## src/rtl/lock_pkg.sv

```systemverilog
// lock_pkg: shared FSM state encoding and debounce default for the lock front-end
package lock_pkg;
   typedef enum logic {ST_IDLE = 1'b0, ST_HELD = 1'b1} state_t;
   localparam int DEFAULT_DEBOUNCE_CYCLES = 4;
endpackage

```

## src/rtl/debounce_filter.sv

```systemverilog
// debounce_filter: 2-FF synchroniser plus stability counter for one raw button
module debounce_filter
   import lock_pkg::*;
#(
   parameter int DEBOUNCE_CYCLES = DEFAULT_DEBOUNCE_CYCLES
) (
   input  logic clk,
   input  logic reset,
   input  logic din,
   output logic dout
);
   localparam int CNT_W = $clog2(DEBOUNCE_CYCLES + 1);
   logic s1, s2;
   logic [CNT_W-1:0] cnt;
   always_ff @(posedge clk) begin
      if (!reset) begin
         s1   <= 1'b0;
         s2   <= 1'b0;
         dout <= 1'b0;
         cnt  <= '0;
      end else begin
         s1 <= din;
         s2 <= s1;
         if (s2 == dout) cnt <= '0;
         else if (cnt == CNT_W'(DEBOUNCE_CYCLES - 1)) begin
            dout <= s2;
            cnt  <= '0;
         end else cnt <= cnt + CNT_W'(1);
      end
   end
endmodule

```

## src/rtl/key_conditioner.sv

```systemverilog
// key_conditioner: debounced keypad to one/zero/unlatch strobes for the lock FSM
module key_conditioner
   import lock_pkg::*;
#(
   parameter int DEBOUNCE_CYCLES = DEFAULT_DEBOUNCE_CYCLES
) (
   input  logic clk,
   input  logic reset,
   input  logic raw_one,
   input  logic raw_zero,
   output logic one,
   output logic zero,
   output logic unlatch,
   output logic busy
);
   logic db_one, db_zero, one_n, zero_n, unlatch_n;
   state_t state, state_n;
   debounce_filter #(.DEBOUNCE_CYCLES(DEBOUNCE_CYCLES)) u_db_one (
      .clk(clk), .reset(reset), .din(raw_one), .dout(db_one)
   );
   debounce_filter #(.DEBOUNCE_CYCLES(DEBOUNCE_CYCLES)) u_db_zero (
      .clk(clk), .reset(reset), .din(raw_zero), .dout(db_zero)
   );
   // any held key keeps us in HELD; only the IDLE->HELD edge strobes a key
   always_comb begin
      state_n   = (db_one || db_zero) ? ST_HELD : ST_IDLE;
      one_n     = (state == ST_IDLE) && db_one;
      zero_n    = (state == ST_IDLE) && !db_one && db_zero;
      unlatch_n = (state == ST_HELD) && !db_one && !db_zero;
   end
   always_ff @(posedge clk) begin
      if (!reset) begin
         state   <= ST_IDLE;
         one     <= 1'b0;
         zero    <= 1'b0;
         unlatch <= 1'b0;
      end else begin
         state   <= state_n;
         one     <= one_n;
         zero    <= zero_n;
         unlatch <= unlatch_n;
      end
   end
   assign busy = (state == ST_HELD);
endmodule

```

## config.mk

```make
export PLATFORM = asap7
export DESIGN_NAME = key_conditioner
export DESIGN_NICKNAME = d
export VERILOG_FILES = /design/src/rtl/lock_pkg.sv /design/src/rtl/debounce_filter.sv /design/src/rtl/key_conditioner.sv
export SDC_FILE = /design/constraint.sdc
export NUM_CORES = 1
export LEC_CHECK = 0
export BUFFER_PORTS_ARGS = -buffer_cell BUFx3_ASAP7_75t_R
export CORE_MARGIN = 2.5
export CORE_UTILIZATION = 34
export CORNER = TC
export CTS_CLUSTER_DIAMETER = 25
export DETAILED_ROUTE_END_ITERATION = 8
export PLACE_DENSITY_LB_ADDON = 0.2
export REMOVE_ABC_BUFFERS = 1
export SETUP_SLACK_MARGIN = 5.0
export SLEW_MARGIN = 20
export SYNTH_ARGS = -nofsm -noshare
export SYNTH_HDL_FRONTEND = slang
export SYNTH_SLANG_ARGS = --single-unit
```

## constraint.sdc

```tcl
# times in ps, capacitances in fF
create_clock -name clk -period 280 [get_ports clk]
set_input_delay 0 -clock clk [delete_from_list [all_inputs] [get_ports clk]]
set_output_delay 0 -clock clk [all_outputs]
set_load 2 [all_outputs]
```

==> metrics.txt, run 1 <==
# TYPE chip_impl_metric gauge
chip_impl_metric{name="number_of_inserted_diodes",unit=""} 0
chip_impl_metric{name="post_route_clock_period_utilization",unit="%"} 55.9
chip_impl_info{name="dominantRegCellSynth",value="DFFHQNx1_ASAP7_75t_R"} 1
chip_impl_metric{name="path_depth",unit=""} 2
chip_impl_metric{name="htree_num_levels",unit=""} 1
chip_impl_metric{name="fmax",unit="MHz"} 6390
chip_impl_metric{name="setup_tns",unit="ps"} 0
chip_impl_info{name="yosys-top-cells-count",value="DFFHQNx1_ASAP7_75t_R, INVx1_ASAP7_75t_R, AND3x1_ASAP7_75t_R, AND2x2_ASAP7_75t_R, AND4x2_ASAP7_75t_R"} 1
chip_impl_metric{name="drt_iter0_drc",unit=""} 8
chip_impl_metric{name="floorplan.die_area",unit="sq um"} 97.2
chip_impl_metric{name="ys.warnings.count",unit=""} 1
chip_impl_metric{name="antenna_left",unit=""} 0
chip_impl_metric{name="path_buf_inv",unit=""} 0
chip_impl_metric{name="via_count",unit=""} 438
chip_impl_metric{name="cts.reportedPaths.clkPinSlew",unit="ps"} 29
chip_impl_metric{name="grt_usage",unit="%"} 1.53
chip_impl_metric{name="grt_first_pass_wirelength",unit="um"} 176
chip_impl_metric{name="core",unit="sq um"} 22.1
chip_impl_metric{name="die_x",unit="um"} 9.86
chip_impl_info{name="path_cells",value="XOR2x1 -> AND4x2"} 1
chip_impl_metric{name="area_fraction_of_the_dominant_cell_type_after_synthesis",unit="%"} 58.1
chip_impl_info{name="setup.worst_path.end",value="u_db_one.cnt[2]"} 1
chip_impl_info{name="status",value="finished, final reports clean"} 1
chip_impl_metric{name="start_util",unit="%"} 36.4
chip_impl_metric{name="drive_gt1_share",unit="%"} 48.6
chip_impl_info{name="rr_startpoint",value="u_db_one.dout"} 1
chip_impl_metric{name="synthArstFlopShare",unit="%"} 0
chip_impl_metric{name="cts_buf_count",unit=""} 3
chip_impl_metric{name="die_h",unit="um"} 9.86
chip_impl_metric{name="power.leakage",unit="uW"} 0.00939
chip_impl_metric{name="setup-violations-final",unit=""} 0
chip_impl_info{name="crit_path_top_delay_cell",value="DFFHQNx1_ASAP7_75t_R"} 1
chip_impl_metric{name="report.final.slew_viol_count",unit=""} 0
chip_impl_metric{name="critPathRequiredTime",unit="ps"} 316
chip_impl_info{name="clockRootBuffer",value="BUFx2_ASAP7_75t_R"} 1
chip_impl_metric{name="dr.pass1.iters",unit=""} 2
chip_impl_metric{name="max-vdd-ir-drop",unit="mV"} 3.11
chip_impl_info{name="synth_top_area_cell",value="DFFHQNx1_ASAP7_75t_R"} 1
chip_impl_metric{name="hpwl_dp",unit="um"} 77.9
chip_impl_metric{name="maxCapViolCount",unit=""} 0
chip_impl_metric{name="routed_wl",unit="um"} 104
chip_impl_metric{name="dpl-instance-area",unit="sq um"} 9.55
chip_impl_metric{name="hold_buffers",unit=""} 9
chip_impl_info{name="timing.critical_path.to_type",value="flop"} 1
chip_impl_metric{name="port_buffers",unit=""} 7
chip_impl_metric{name="slew_headroom",unit="%"} 82.6
chip_impl_info{name="hold_path.class",value="in -> reg"} 1
chip_impl_info{name="setup.worst_path.start",value="u_db_one.dout"} 1
chip_impl_metric{name="critical-path-max-stage-delay",unit="ps"} 76
chip_impl_metric{name="syn_to_final_growth",unit="%"} 31.2
chip_impl_metric{name="dr_wl_m3",unit="um"} 39
chip_impl_metric{name="worst_case_clock_buffer_depth",unit=""} 2
chip_impl_metric{name="syn_avg_cell_area",unit="sq um"} 0.152
chip_impl_info{name="critPathTopFamily",value="flip-flops"} 1
chip_impl_metric{name="avgRoutedWirePerCell",unit="um"} 0.981
chip_impl_metric{name="timing.reg2reg.setup_slack",unit="ps"} 124
chip_impl_metric{name="clock_sink_count",unit=""} 16
chip_impl_info{name="tritoncts",value="built"} 1
chip_impl_metric{name="layout.cell_area.non_filler",unit="sq um"} 10.5
chip_impl_metric{name="post_cts.resized_instances",unit=""} 0
chip_impl_info{name="post_synth_main_area_contributors",value="DFFHQNx1_ASAP7_75t_R, AND4x2_ASAP7_75t_R, AND3x1_ASAP7_75t_R"} 1
chip_impl_metric{name="synth.yosys.seq_area_share",unit="%"} 58.1
chip_impl_metric{name="final_nets",unit=""} 77
chip_impl_info{name="rsz0062_at_grt",value="no"} 1
chip_impl_info{name="post-synth-top-count-cell",value="DFFHQNx1_ASAP7_75t_R"} 1
chip_impl_metric{name="grt_max_degree",unit=""} 11
chip_impl_metric{name="m4_length",unit="um"} 11
chip_impl_metric{name="post_drt_via_cell_ratio",unit=""} 4.13
chip_impl_metric{name="m2Wirelength",unit="um"} 47
chip_impl_info{name="holdCritStartpoint",value="reset"} 1
chip_impl_metric{name="globalRoute.totalOverflow",unit=""} 0
chip_impl_metric{name="post_synth_instance_area",unit="sq um"} 8.03
chip_impl_metric{name="synth_cell_types",unit=""} 13
chip_impl_metric{name="drc",unit=""} 0
chip_impl_info{name="criticalPathCategory",value="reg -> reg"} 1
chip_impl_metric{name="clock_latency",unit="ps"} 44
chip_impl_info{name="worst_setup_path_start_kind",value="flop"} 1
chip_impl_metric{name="period_needed",unit="ps"} 156
chip_impl_metric{name="boundaryPins",unit=""} 8
chip_impl_metric{name="cts_setup_buffers",unit=""} 0
chip_impl_info{name="reg2reg_to",value="u_db_one.cnt[2]"} 1
chip_impl_metric{name="placement_rows",unit=""} 17
chip_impl_metric{name="hold_fails_final_rpt",unit=""} 0
chip_impl_metric{name="worst-r2r-cell-count",unit=""} 2
chip_impl_metric{name="timing_worst_slew_pin_value",unit="ps"} 55.7
chip_impl_metric{name="grt_pass1_vias",unit=""} 413
chip_impl_metric{name="gp_congestion",unit=""} 0.450
chip_impl_metric{name="critPathArrivalTime",unit="ps"} 192
chip_impl_metric{name="synth.ff_latch_count",unit=""} 16
chip_impl_metric{name="postSynthCellCount",unit=""} 53
chip_impl_metric{name="path_max_fanout",unit=""} 5
chip_impl_metric{name="skew",unit="ps"} 3.05
chip_impl_metric{name="power_per_cell_area",unit="mW/mm^2"} 10800
[metrics by stage]
step	std cells	worst slack, ps	total power (uW)	util [%]	hold slack [ps]
3_3_place_gp	93	122	75.8	43.3	21.3
2_1_floorplan	52	125	73.8	-	1.85
5_1_grt	106	120	118	47.8	12.0
4_1_cts	106	124	115	47.8	11.2
6_report	106	124	114	47.8	11.8
3_5_place_dp	93	121	75.8	43.3	21.6
[cells in the final DEF, fill, tap and decap left out]
cell / instances
XOR2x2_ASAP7_75t_R: 2
AND2x2_ASAP7_75t_R: 4
OAI21x1_ASAP7_75t_R: 2
XOR2x1_ASAP7_75t_R: 2
AND4x2_ASAP7_75t_R: 4
BUFx2_ASAP7_75t_R: 12
BUFx4f_ASAP7_75t_R: 1
OA21x2_ASAP7_75t_R: 1
OA211x2_ASAP7_75t_R: 2
OR2x2_ASAP7_75t_R: 2
INVx1_ASAP7_75t_R: 10
NAND2x1_ASAP7_75t_R: 2
BUFx3_ASAP7_75t_R: 7
AND3x1_ASAP7_75t_R: 5
DFFHQNx1_ASAP7_75t_R: 16
[sequential cells by signal, indices dropped and copies added (netlist names)]
register,count
u_db_zero.s1,1
busy,1
u_db_one.dout,1
u_db_one.cnt,3
u_db_zero.s2,1
one,1
u_db_zero.dout,1
unlatch,1
u_db_zero.cnt,3
u_db_one.s1,1
zero,1
u_db_one.s2,1
[worst reg2reg max path, stage by stage (launching register included)]
cell                  delay, ps
DFFHQNx1_ASAP7_75t_R         76
XOR2x1_ASAP7_75t_R           35
AND4x2_ASAP7_75t_R           37
[report_power, final]
part	switching [uW]	internal (uW)
clock	21.9	17.6
combinational	2.27	3.94
sequential	0.680	68.0
total	24.8	89.5
[worst min path at each step]
| stage | depth (start not counted) | to |
|---|---|---|
| after floorplan | 1 | u_db_one.cnt[1] |
| final | 4 | u_db_zero.cnt[2] |
| after global routing | 4 | u_db_one.s2 |
| after CTS | 4 | u_db_zero.cnt[2] |
| after detailed placement | 2 | u_db_zero.s1 |
| after global placement | 2 | u_db_zero.s1 |
[cell families after synthesis]
group	Yosys count	synth area share (%)
compound gates	5	7.08
simple gates	17	20.0
flops	16	58.1
xor+xnor	4	8.35
buf+inv	11	6.53
[routing by layer]
metal,part of all wire (%),track usage [%],vias to the layer above
M7,0,0,-
M6,0,0,0
M5,4.8,1.25,0
M4,11,1.28,6
M3,38,2.16,13
M2,45,3.05,218
M1,-,-,201
[final cells by class]
class                   count  area, sq um
fillers                   117         11.5
flip-flops and latches     16         4.67
repair buffers             16         1.27
inverters                  10        0.437
multi-input cells          26         2.84
well taps                  34        0.991
clock buffers               4        0.335
Power figures use the tool's default switching activity.
==> run 2: changes to the inputs <==
==> constraint.sdc (replaced) <==
# times in ps, capacitances in fF
create_clock -name clk -period 140 [get_ports clk]
set_input_delay 0 -clock clk [delete_from_list [all_inputs] [get_ports clk]]
set_output_delay 0 -clock clk [all_outputs]
set_load 2 [all_outputs]
==> run 2 against run 1 <==
  * The flow now finishes with violations (negative setup slack)
  * Power up 100%
  * Wire length is 9.6% higher
  * Die area unchanged
  * Clock skew is essentially flat
  * Sequential share of layout area decreased by 1.8 points
  * Count of clock-buffer cells in the layout unchanged
  * Non-clock buffer count grew 5
  * Combinational power grew 120%
  * Core utilization grew 2.0 points
  * Sequential power is 99% higher
  * Global-route usage up 0.056 points
  * Maximum frequency rose by 5.8%
  * Critical path type unchanged
  * Highest routed layer unchanged
==> metrics.txt, run 2 (same netlist as run 1, synthesis figures left out) <==
# TYPE chip_impl_metric gauge
chip_impl_metric{name="grt_usage",unit="%"} 1.59
chip_impl_info{name="final_common_cell",value="DFFHQNx1_ASAP7_75t_R"} 1
chip_impl_metric{name="path_buf_inv",unit=""} 0
chip_impl_metric{name="fillerInstances",unit=""} 126
chip_impl_metric{name="number_of_inserted_diodes",unit=""} 0
chip_impl_metric{name="slew_headroom",unit="%"} 85.9
chip_impl_metric{name="critPathArrivalTime",unit="ps"} 183
chip_impl_metric{name="floorplan.die_area",unit="sq um"} 97.2
chip_impl_metric{name="max-vdd-ir-drop",unit="mV"} 5.21
chip_impl_metric{name="start_util",unit="%"} 36.4
chip_impl_info{name="status",value="finished with violations"} 1
chip_impl_metric{name="final_nets",unit=""} 82
chip_impl_metric{name="grt_first_pass_wirelength",unit="um"} 193
chip_impl_info{name="rr_startpoint",value="u_db_zero.dout"} 1
chip_impl_metric{name="seq_area",unit="sq um"} 4.67
chip_impl_metric{name="placement_rows",unit=""} 17
chip_impl_metric{name="hpwl_dp",unit="um"} 79.8
chip_impl_metric{name="cts_buf_count",unit=""} 3
chip_impl_metric{name="period_needed",unit="ps"} 148
chip_impl_metric{name="fmax",unit="MHz"} 6770
chip_impl_info{name="gr-max-usage-layer",value="M2"} 1
chip_impl_metric{name="antenna_left",unit=""} 0
chip_impl_metric{name="power.leakage",unit="uW"} 0.0104
chip_impl_metric{name="p_seq_share",unit="%"} 60.1
chip_impl_metric{name="post_drt_via_cell_ratio",unit=""} 4.10
chip_impl_metric{name="multi_input_area",unit="sq um"} 2.84
chip_impl_metric{name="dpl-instance-area",unit="sq um"} 9.81
chip_impl_info{name="criticalPathCategory",value="reg -> reg"} 1
chip_impl_metric{name="globalRoute.totalOverflow",unit=""} 0
chip_impl_metric{name="setup_tns",unit="ps"} -11.7
chip_impl_info{name="layout_common_cells",value="DFFHQNx1_ASAP7_75t_R, BUFx2_ASAP7_75t_R, BUFx3_ASAP7_75t_R"} 1
chip_impl_metric{name="routed_wl",unit="um"} 114
chip_impl_metric{name="clock_power_share",unit="%"} 34.0
chip_impl_info{name="path_cells",value="XOR2x1 -> AND4x2"} 1
chip_impl_metric{name="drt_iter0_drc",unit=""} 2
chip_impl_metric{name="hold_fails_final_rpt",unit=""} 0
chip_impl_metric{name="dr.pass1.iters",unit=""} 2
chip_impl_metric{name="post-place-cells",unit=""} 96
chip_impl_metric{name="switching_power",unit="uW"} 48.8
chip_impl_metric{name="post_route_clock_period_utilization",unit="%"} 106
chip_impl_metric{name="htree_num_levels",unit=""} 1
chip_impl_metric{name="layout.cell_area.non_filler",unit="sq um"} 11.0
chip_impl_metric{name="final_cells",unit=""} 111
chip_impl_metric{name="skew",unit="ps"} 3.08
chip_impl_metric{name="gp_congestion",unit=""} 0.449
chip_impl_metric{name="worst_case_clock_buffer_depth",unit=""} 2
chip_impl_metric{name="path_max_fanout",unit=""} 4
chip_impl_metric{name="power_per_cell_area",unit="mW/mm^2"} 20800
chip_impl_metric{name="setup-violations-final",unit=""} 4
chip_impl_metric{name="timing_worst_slew_pin_value",unit="ps"} 45.1
chip_impl_metric{name="report.final.slew_viol_count",unit=""} 0
chip_impl_metric{name="layout_setup_ws",unit="ps"} -7.77
chip_impl_metric{name="p_comb_share",unit="%"} 5.9
chip_impl_info{name="rsz0062_at_grt",value="yes"} 1
chip_impl_info{name="timing.critical_path.to_type",value="flop"} 1
chip_impl_metric{name="grt_max_degree",unit=""} 11
chip_impl_metric{name="syn_to_final_growth",unit="%"} 36.7
chip_impl_metric{name="cts.reportedPaths.clkPinSlew",unit="ps"} 28
chip_impl_metric{name="grt_pass1_vias",unit=""} 445
chip_impl_metric{name="use_m2",unit="%"} 3.12
chip_impl_metric{name="globalRoutem4Util",unit="%"} 1.85
chip_impl_metric{name="total_power",unit="uW"} 228
chip_impl_metric{name="die_h",unit="um"} 9.86
chip_impl_metric{name="drc",unit=""} 0
chip_impl_metric{name="clock_latency",unit="ps"} 44
chip_impl_metric{name="core",unit="sq um"} 22.1
chip_impl_info{name="clockRootBuffer",value="BUFx2_ASAP7_75t_R"} 1
chip_impl_metric{name="via_count",unit=""} 455
chip_impl_info{name="setup.worst_path.start",value="u_db_zero.dout"} 1
chip_impl_metric{name="maxCapViolCount",unit=""} 0
chip_impl_info{name="tritoncts",value="built"} 1
chip_impl_info{name="registers_with_the_most_flip_flops",value="u_db_one.cnt (3), u_db_zero.cnt (3)"} 1
chip_impl_info{name="critPathTopFamily",value="flip-flops"} 1
chip_impl_metric{name="grtUsagem3",unit="%"} 2.56
chip_impl_metric{name="die_x",unit="um"} 9.86
chip_impl_metric{name="avgRoutedWirePerCell",unit="um"} 1.03
chip_impl_metric{name="netSwitchingFraction",unit="%"} 21.4
chip_impl_metric{name="drive_gt1_share",unit="%"} 53.2
chip_impl_metric{name="clock_sink_count",unit=""} 16
chip_impl_metric{name="cell_internal_pwr",unit="uW"} 180
chip_impl_info{name="hold_path.class",value="in -> reg"} 1
chip_impl_info{name="violations",value="negative setup slack"} 1
chip_impl_info{name="holdCritStartpoint",value="reset"} 1
chip_impl_info{name="crit_path_top_delay_cell",value="DFFHQNx1_ASAP7_75t_R"} 1
chip_impl_metric{name="critical-path-max-stage-delay",unit="ps"} 71
chip_impl_info{name="worst_setup_path_start_kind",value="flop"} 1
chip_impl_metric{name="critPathRequiredTime",unit="ps"} 175
chip_impl_metric{name="boundaryPins",unit=""} 8
chip_impl_metric{name="port_buffers",unit=""} 7
run 2: layout make-up:
type,count,share of cell area [%]
clock buffer,4,3.05
timing repair buffer,21,15.4
tap,34,9.03
inverter,10,4.12
multi-input combinational,26,25.9
sequential,16,42.5
run 2: through the flow:
step | setup slack [ps] | utilization [%] | hold WS [ps]
final | -7.77 | 49.8 | 8.89
after global routing | -11.8 | 49.8 | 7.45
after CTS | -7.88 | 49.8 | 7.56
after detailed placement | -12.3 | 44.5 | 21.5
after global placement | -10.1 | 44.5 | 21.4
after floorplan | -14.8 | - | 1.85
run 2: repair_timing:
action	4_1_cts	5_1_grt
hold buffers	10	0
setup buffers	1	0
gates resized for setup	1	0
endpoints found under the setup margin	11	13
pin swaps	14	3
hold endpoints to repair	14	0
gates cloned	0	0
run 2: path summary, 6_finish.rpt:
path | endpoint | slack (ps) | depth (start not counted)
worst max-delay path | u_db_zero.cnt[2] | -8 | 2
worst min-delay path | u_db_zero.dout | 9 | 3
worst max register to register | u_db_zero.cnt[2] | -8 | 2
worst min register to register | u_db_one.cnt[0] | 60 | 1
run 2: metal layers:
metal	vias to the layer above	wire, um
M7	-	0
M6	0	0
M4	3	15
M5	0	1
M1	212	-
M3	14	47
M2	226	50
run 2: power by group through the flow:
stage / clock [uW] / sequential [uW] / combinational (uW)
2_1_floorplan: 0 / 143 / 4.45
3_3_place_gp: 0 / 143 / 8.80
3_5_place_dp: 0 / 143 / 8.86
4_1_cts: 78.7 / 137 / 13.3
5_1_grt: 82.2 / 137 / 14.1
6_report: 77.6 / 137 / 13.4
run 2: worst min-delay path, cell delays in order:
cell	delay (ps)
BUFx2_ASAP7_75t_R	15
BUFx3_ASAP7_75t_R	20
OA211x2_ASAP7_75t_R	34
==> run 3: changes to the inputs <==
--- a/config.mk
+++ b/config.mk
@@ -7,9 +7,8 @@
 export LEC_CHECK = 0
 export BUFFER_PORTS_ARGS = -buffer_cell BUFx3_ASAP7_75t_R
 export CORE_MARGIN = 2.5
-export CORE_UTILIZATION = 34
+export CORE_UTILIZATION = 48
 export CORNER = TC
-export CTS_CLUSTER_DIAMETER = 25
 export DETAILED_ROUTE_END_ITERATION = 8
 export PLACE_DENSITY_LB_ADDON = 0.2
 export REMOVE_ABC_BUFFERS = 1
==> run 3 against run 2 <==
  * Sequential share of layout area rose by 0.34 points
  * Register-to-register slack about the same
  * Power shrank 0.39%
  * Sequential power barely moved
  * Largest power group unchanged
  * Clock skew shrank 0.054 ps
  * Worst setup slack gained 0.96 ps
  * Via count up 6.2%
  * Wire length is 1.8% lower
  * Critical path type unchanged
  * Largest cell class unchanged
  * The flow still finishes with violations (negative setup slack)
  * Final cell count fell by 4.5%
==> metrics.txt, run 3 (same netlist as run 1, synthesis figures left out) <==
# TYPE chip_impl_metric gauge
chip_impl_metric{name="path_buf_inv",unit=""} 0
chip_impl_metric{name="timing_worst_slew_pin_value",unit="ps"} 43.0
chip_impl_metric{name="number_of_inserted_diodes",unit=""} 0
chip_impl_metric{name="post_drt_via_cell_ratio",unit=""} 4.56
chip_impl_metric{name="multi_input_area",unit="sq um"} 2.84
chip_impl_info{name="critPathTopFamily",value="flip-flops"} 1
chip_impl_metric{name="power_per_cell_area",unit="mW/mm^2"} 20900
chip_impl_info{name="layout_common_cells",value="DFFHQNx1_ASAP7_75t_R, BUFx2_ASAP7_75t_R, BUFx3_ASAP7_75t_R"} 1
chip_impl_metric{name="worst_case_clock_buffer_depth",unit=""} 2
chip_impl_info{name="violations",value="negative setup slack"} 1
chip_impl_metric{name="grt_usage",unit="%"} 1.97
chip_impl_metric{name="max-vdd-ir-drop",unit="mV"} 4.49
chip_impl_info{name="status",value="finished with violations"} 1
chip_impl_metric{name="timing.reg2reg.setup_slack",unit="ps"} -7
chip_impl_metric{name="core",unit="sq um"} 15.3
chip_impl_info{name="rsz0062_at_grt",value="yes"} 1
chip_impl_metric{name="syn_to_final_growth",unit="%"} 35.6
chip_impl_metric{name="fmax",unit="MHz"} 6810
chip_impl_metric{name="drt_iter0_drc",unit=""} 5
chip_impl_info{name="hold_path.class",value="in -> reg"} 1
chip_impl_info{name="criticalPathCategory",value="reg -> reg"} 1
chip_impl_metric{name="antenna_left",unit=""} 0
chip_impl_metric{name="switching_power",unit="uW"} 47.5
chip_impl_metric{name="p_seq_share",unit="%"} 60.4
chip_impl_metric{name="cts.reportedPaths.clkPinSlew",unit="ps"} 28
chip_impl_metric{name="drive_gt1_share",unit="%"} 53.8
chip_impl_metric{name="setup-violations-final",unit=""} 5
chip_impl_metric{name="cell_internal_pwr",unit="uW"} 180
chip_impl_info{name="registers_with_the_most_flip_flops",value="u_db_one.cnt (3), u_db_zero.cnt (3)"} 1
chip_impl_metric{name="drc",unit=""} 0
chip_impl_metric{name="clock_sink_count",unit=""} 16
chip_impl_info{name="timing.critical_path.to_type",value="flop"} 1
chip_impl_metric{name="die_x",unit="um"} 9.09
chip_impl_metric{name="report.final.slew_viol_count",unit=""} 0
chip_impl_metric{name="worst_hold_slack",unit="ps"} 9.53
chip_impl_metric{name="layout_setup_ws",unit="ps"} -6.81
chip_impl_metric{name="start_util",unit="%"} 52.5
chip_impl_metric{name="boundaryPins",unit=""} 8
chip_impl_metric{name="grt_first_pass_wirelength",unit="um"} 196
chip_impl_metric{name="power.leakage",unit="uW"} 0.0105
chip_impl_metric{name="period_needed",unit="ps"} 147
chip_impl_info{name="clockRootBuffer",value="BUFx2_ASAP7_75t_R"} 1
chip_impl_metric{name="seq_area",unit="sq um"} 4.67
chip_impl_metric{name="placement_rows",unit=""} 14
chip_impl_metric{name="detailedPlace.worstSlack",unit="ps"} -12.2
chip_impl_metric{name="avgRoutedWirePerCell",unit="um"} 1.06
chip_impl_metric{name="cts_buf_count",unit=""} 3
chip_impl_metric{name="hpwl_dp",unit="um"} 79.7
chip_impl_metric{name="floorplan.die_area",unit="sq um"} 82.6
chip_impl_metric{name="p_comb_share",unit="%"} 6.2
chip_impl_metric{name="grt_pass1_vias",unit=""} 479
chip_impl_metric{name="critPathArrivalTime",unit="ps"} 181
chip_impl_metric{name="hold_fails_final_rpt",unit=""} 0
chip_impl_metric{name="critPathRequiredTime",unit="ps"} 174
chip_impl_metric{name="post_route_clock_period_utilization",unit="%"} 105
chip_impl_metric{name="routed_wl",unit="um"} 112
chip_impl_info{name="final_common_cell",value="DFFHQNx1_ASAP7_75t_R"} 1
chip_impl_metric{name="skew",unit="ps"} 3.03
chip_impl_info{name="worst_setup_path_start_kind",value="flop"} 1
chip_impl_metric{name="maxCapViolCount",unit=""} 0
chip_impl_metric{name="port_buffers",unit=""} 7
chip_impl_metric{name="final_nets",unit=""} 83
chip_impl_info{name="tritoncts",value="built"} 1
chip_impl_metric{name="fillerInstances",unit=""} 76
chip_impl_metric{name="slew_headroom",unit="%"} 86.6
chip_impl_metric{name="path_max_fanout",unit=""} 4
chip_impl_metric{name="globalRoute.totalOverflow",unit=""} 0
chip_impl_metric{name="via_count",unit=""} 483
chip_impl_metric{name="die_h",unit="um"} 9.09
chip_impl_metric{name="clock_power_share",unit="%"} 33.5
chip_impl_info{name="crit_path_top_delay_cell",value="DFFHQNx1_ASAP7_75t_R"} 1
chip_impl_metric{name="critical-path-max-stage-delay",unit="ps"} 69
chip_impl_info{name="path_cells",value="XOR2x1 -> AND4x2"} 1
chip_impl_metric{name="gp_congestion",unit=""} 0.474
chip_impl_metric{name="grt_max_degree",unit=""} 11
chip_impl_metric{name="dr.pass1.iters",unit=""} 2
chip_impl_metric{name="htree_num_levels",unit=""} 1
chip_impl_metric{name="clock_latency",unit="ps"} 43
chip_impl_metric{name="netSwitchingFraction",unit="%"} 20.9
run 3: layer usage:
layer | GRT usage, % | wire length, um | vias to the layer above
M1 | - | - | 214
M2 | 3.47 | 42 | 245
M6 | 0 | 0 | 0
M7 | 0 | 0 | -
M3 | 3.37 | 48 | 19
M5 | 1.08 | 3 | 0
M4 | 1.89 | 18 | 5
run 3: timing repair:
action,CTS,global route
hold buffers,10,0
gates resized for setup,1,0
endpoints found under the setup margin,12,12
pin swaps,11,4
setup buffers,1,0
hold endpoints to repair,14,0
gates cloned,0,0
run 3: final timing paths:
check             cells after the start       startpoint          endpoint
hold / removal                        3            reset     u_db_one.dout
hold reg to reg                       1  u_db_one.cnt[0]   u_db_one.cnt[0]
setup reg to reg                      2   u_db_zero.dout  u_db_zero.cnt[2]
setup / recovery                      2   u_db_zero.dout  u_db_zero.cnt[2]
run 3: final cells by class:
type	count	area share, %
clock buffers	4	3.08
inverters	10	4.15
multi-input cells	26	26.1
flip-flops and latches	16	42.8
well taps	28	7.50
repair buffers	22	16.3
run 3: metrics by stage:
stage,cell area (sq um),TNS (ps),power [uW],utilization (%),std cells
2_1_floorplan,7.95,-42.8,148,-,52
3_3_place_gp,9.72,-25.2,152,63.5,91
3_5_place_dp,9.72,-30.3,153,63.5,91
4_1_cts,10.9,-14.2,230,71.1,106
5_1_grt,10.9,-38.5,235,71.1,106
6_report,10.9,-13.5,228,71.1,106
run 3: worst min-delay path, delay by kind of cell:
family	cells	cell delay [ps]
buffers and inverters	2	35
AO/OA/AOI/OAI	1	34
run 3: power groups by stage:
stage	clock network (uW)	registers, uW	logic, uW
after global routing	82.9	137	14.6
after detailed placement	0	143	9.36
after global placement	0	143	9.27
final	76.2	137	14.0
after CTS	78.5	137	13.8
after floorplan	0	143	4.45
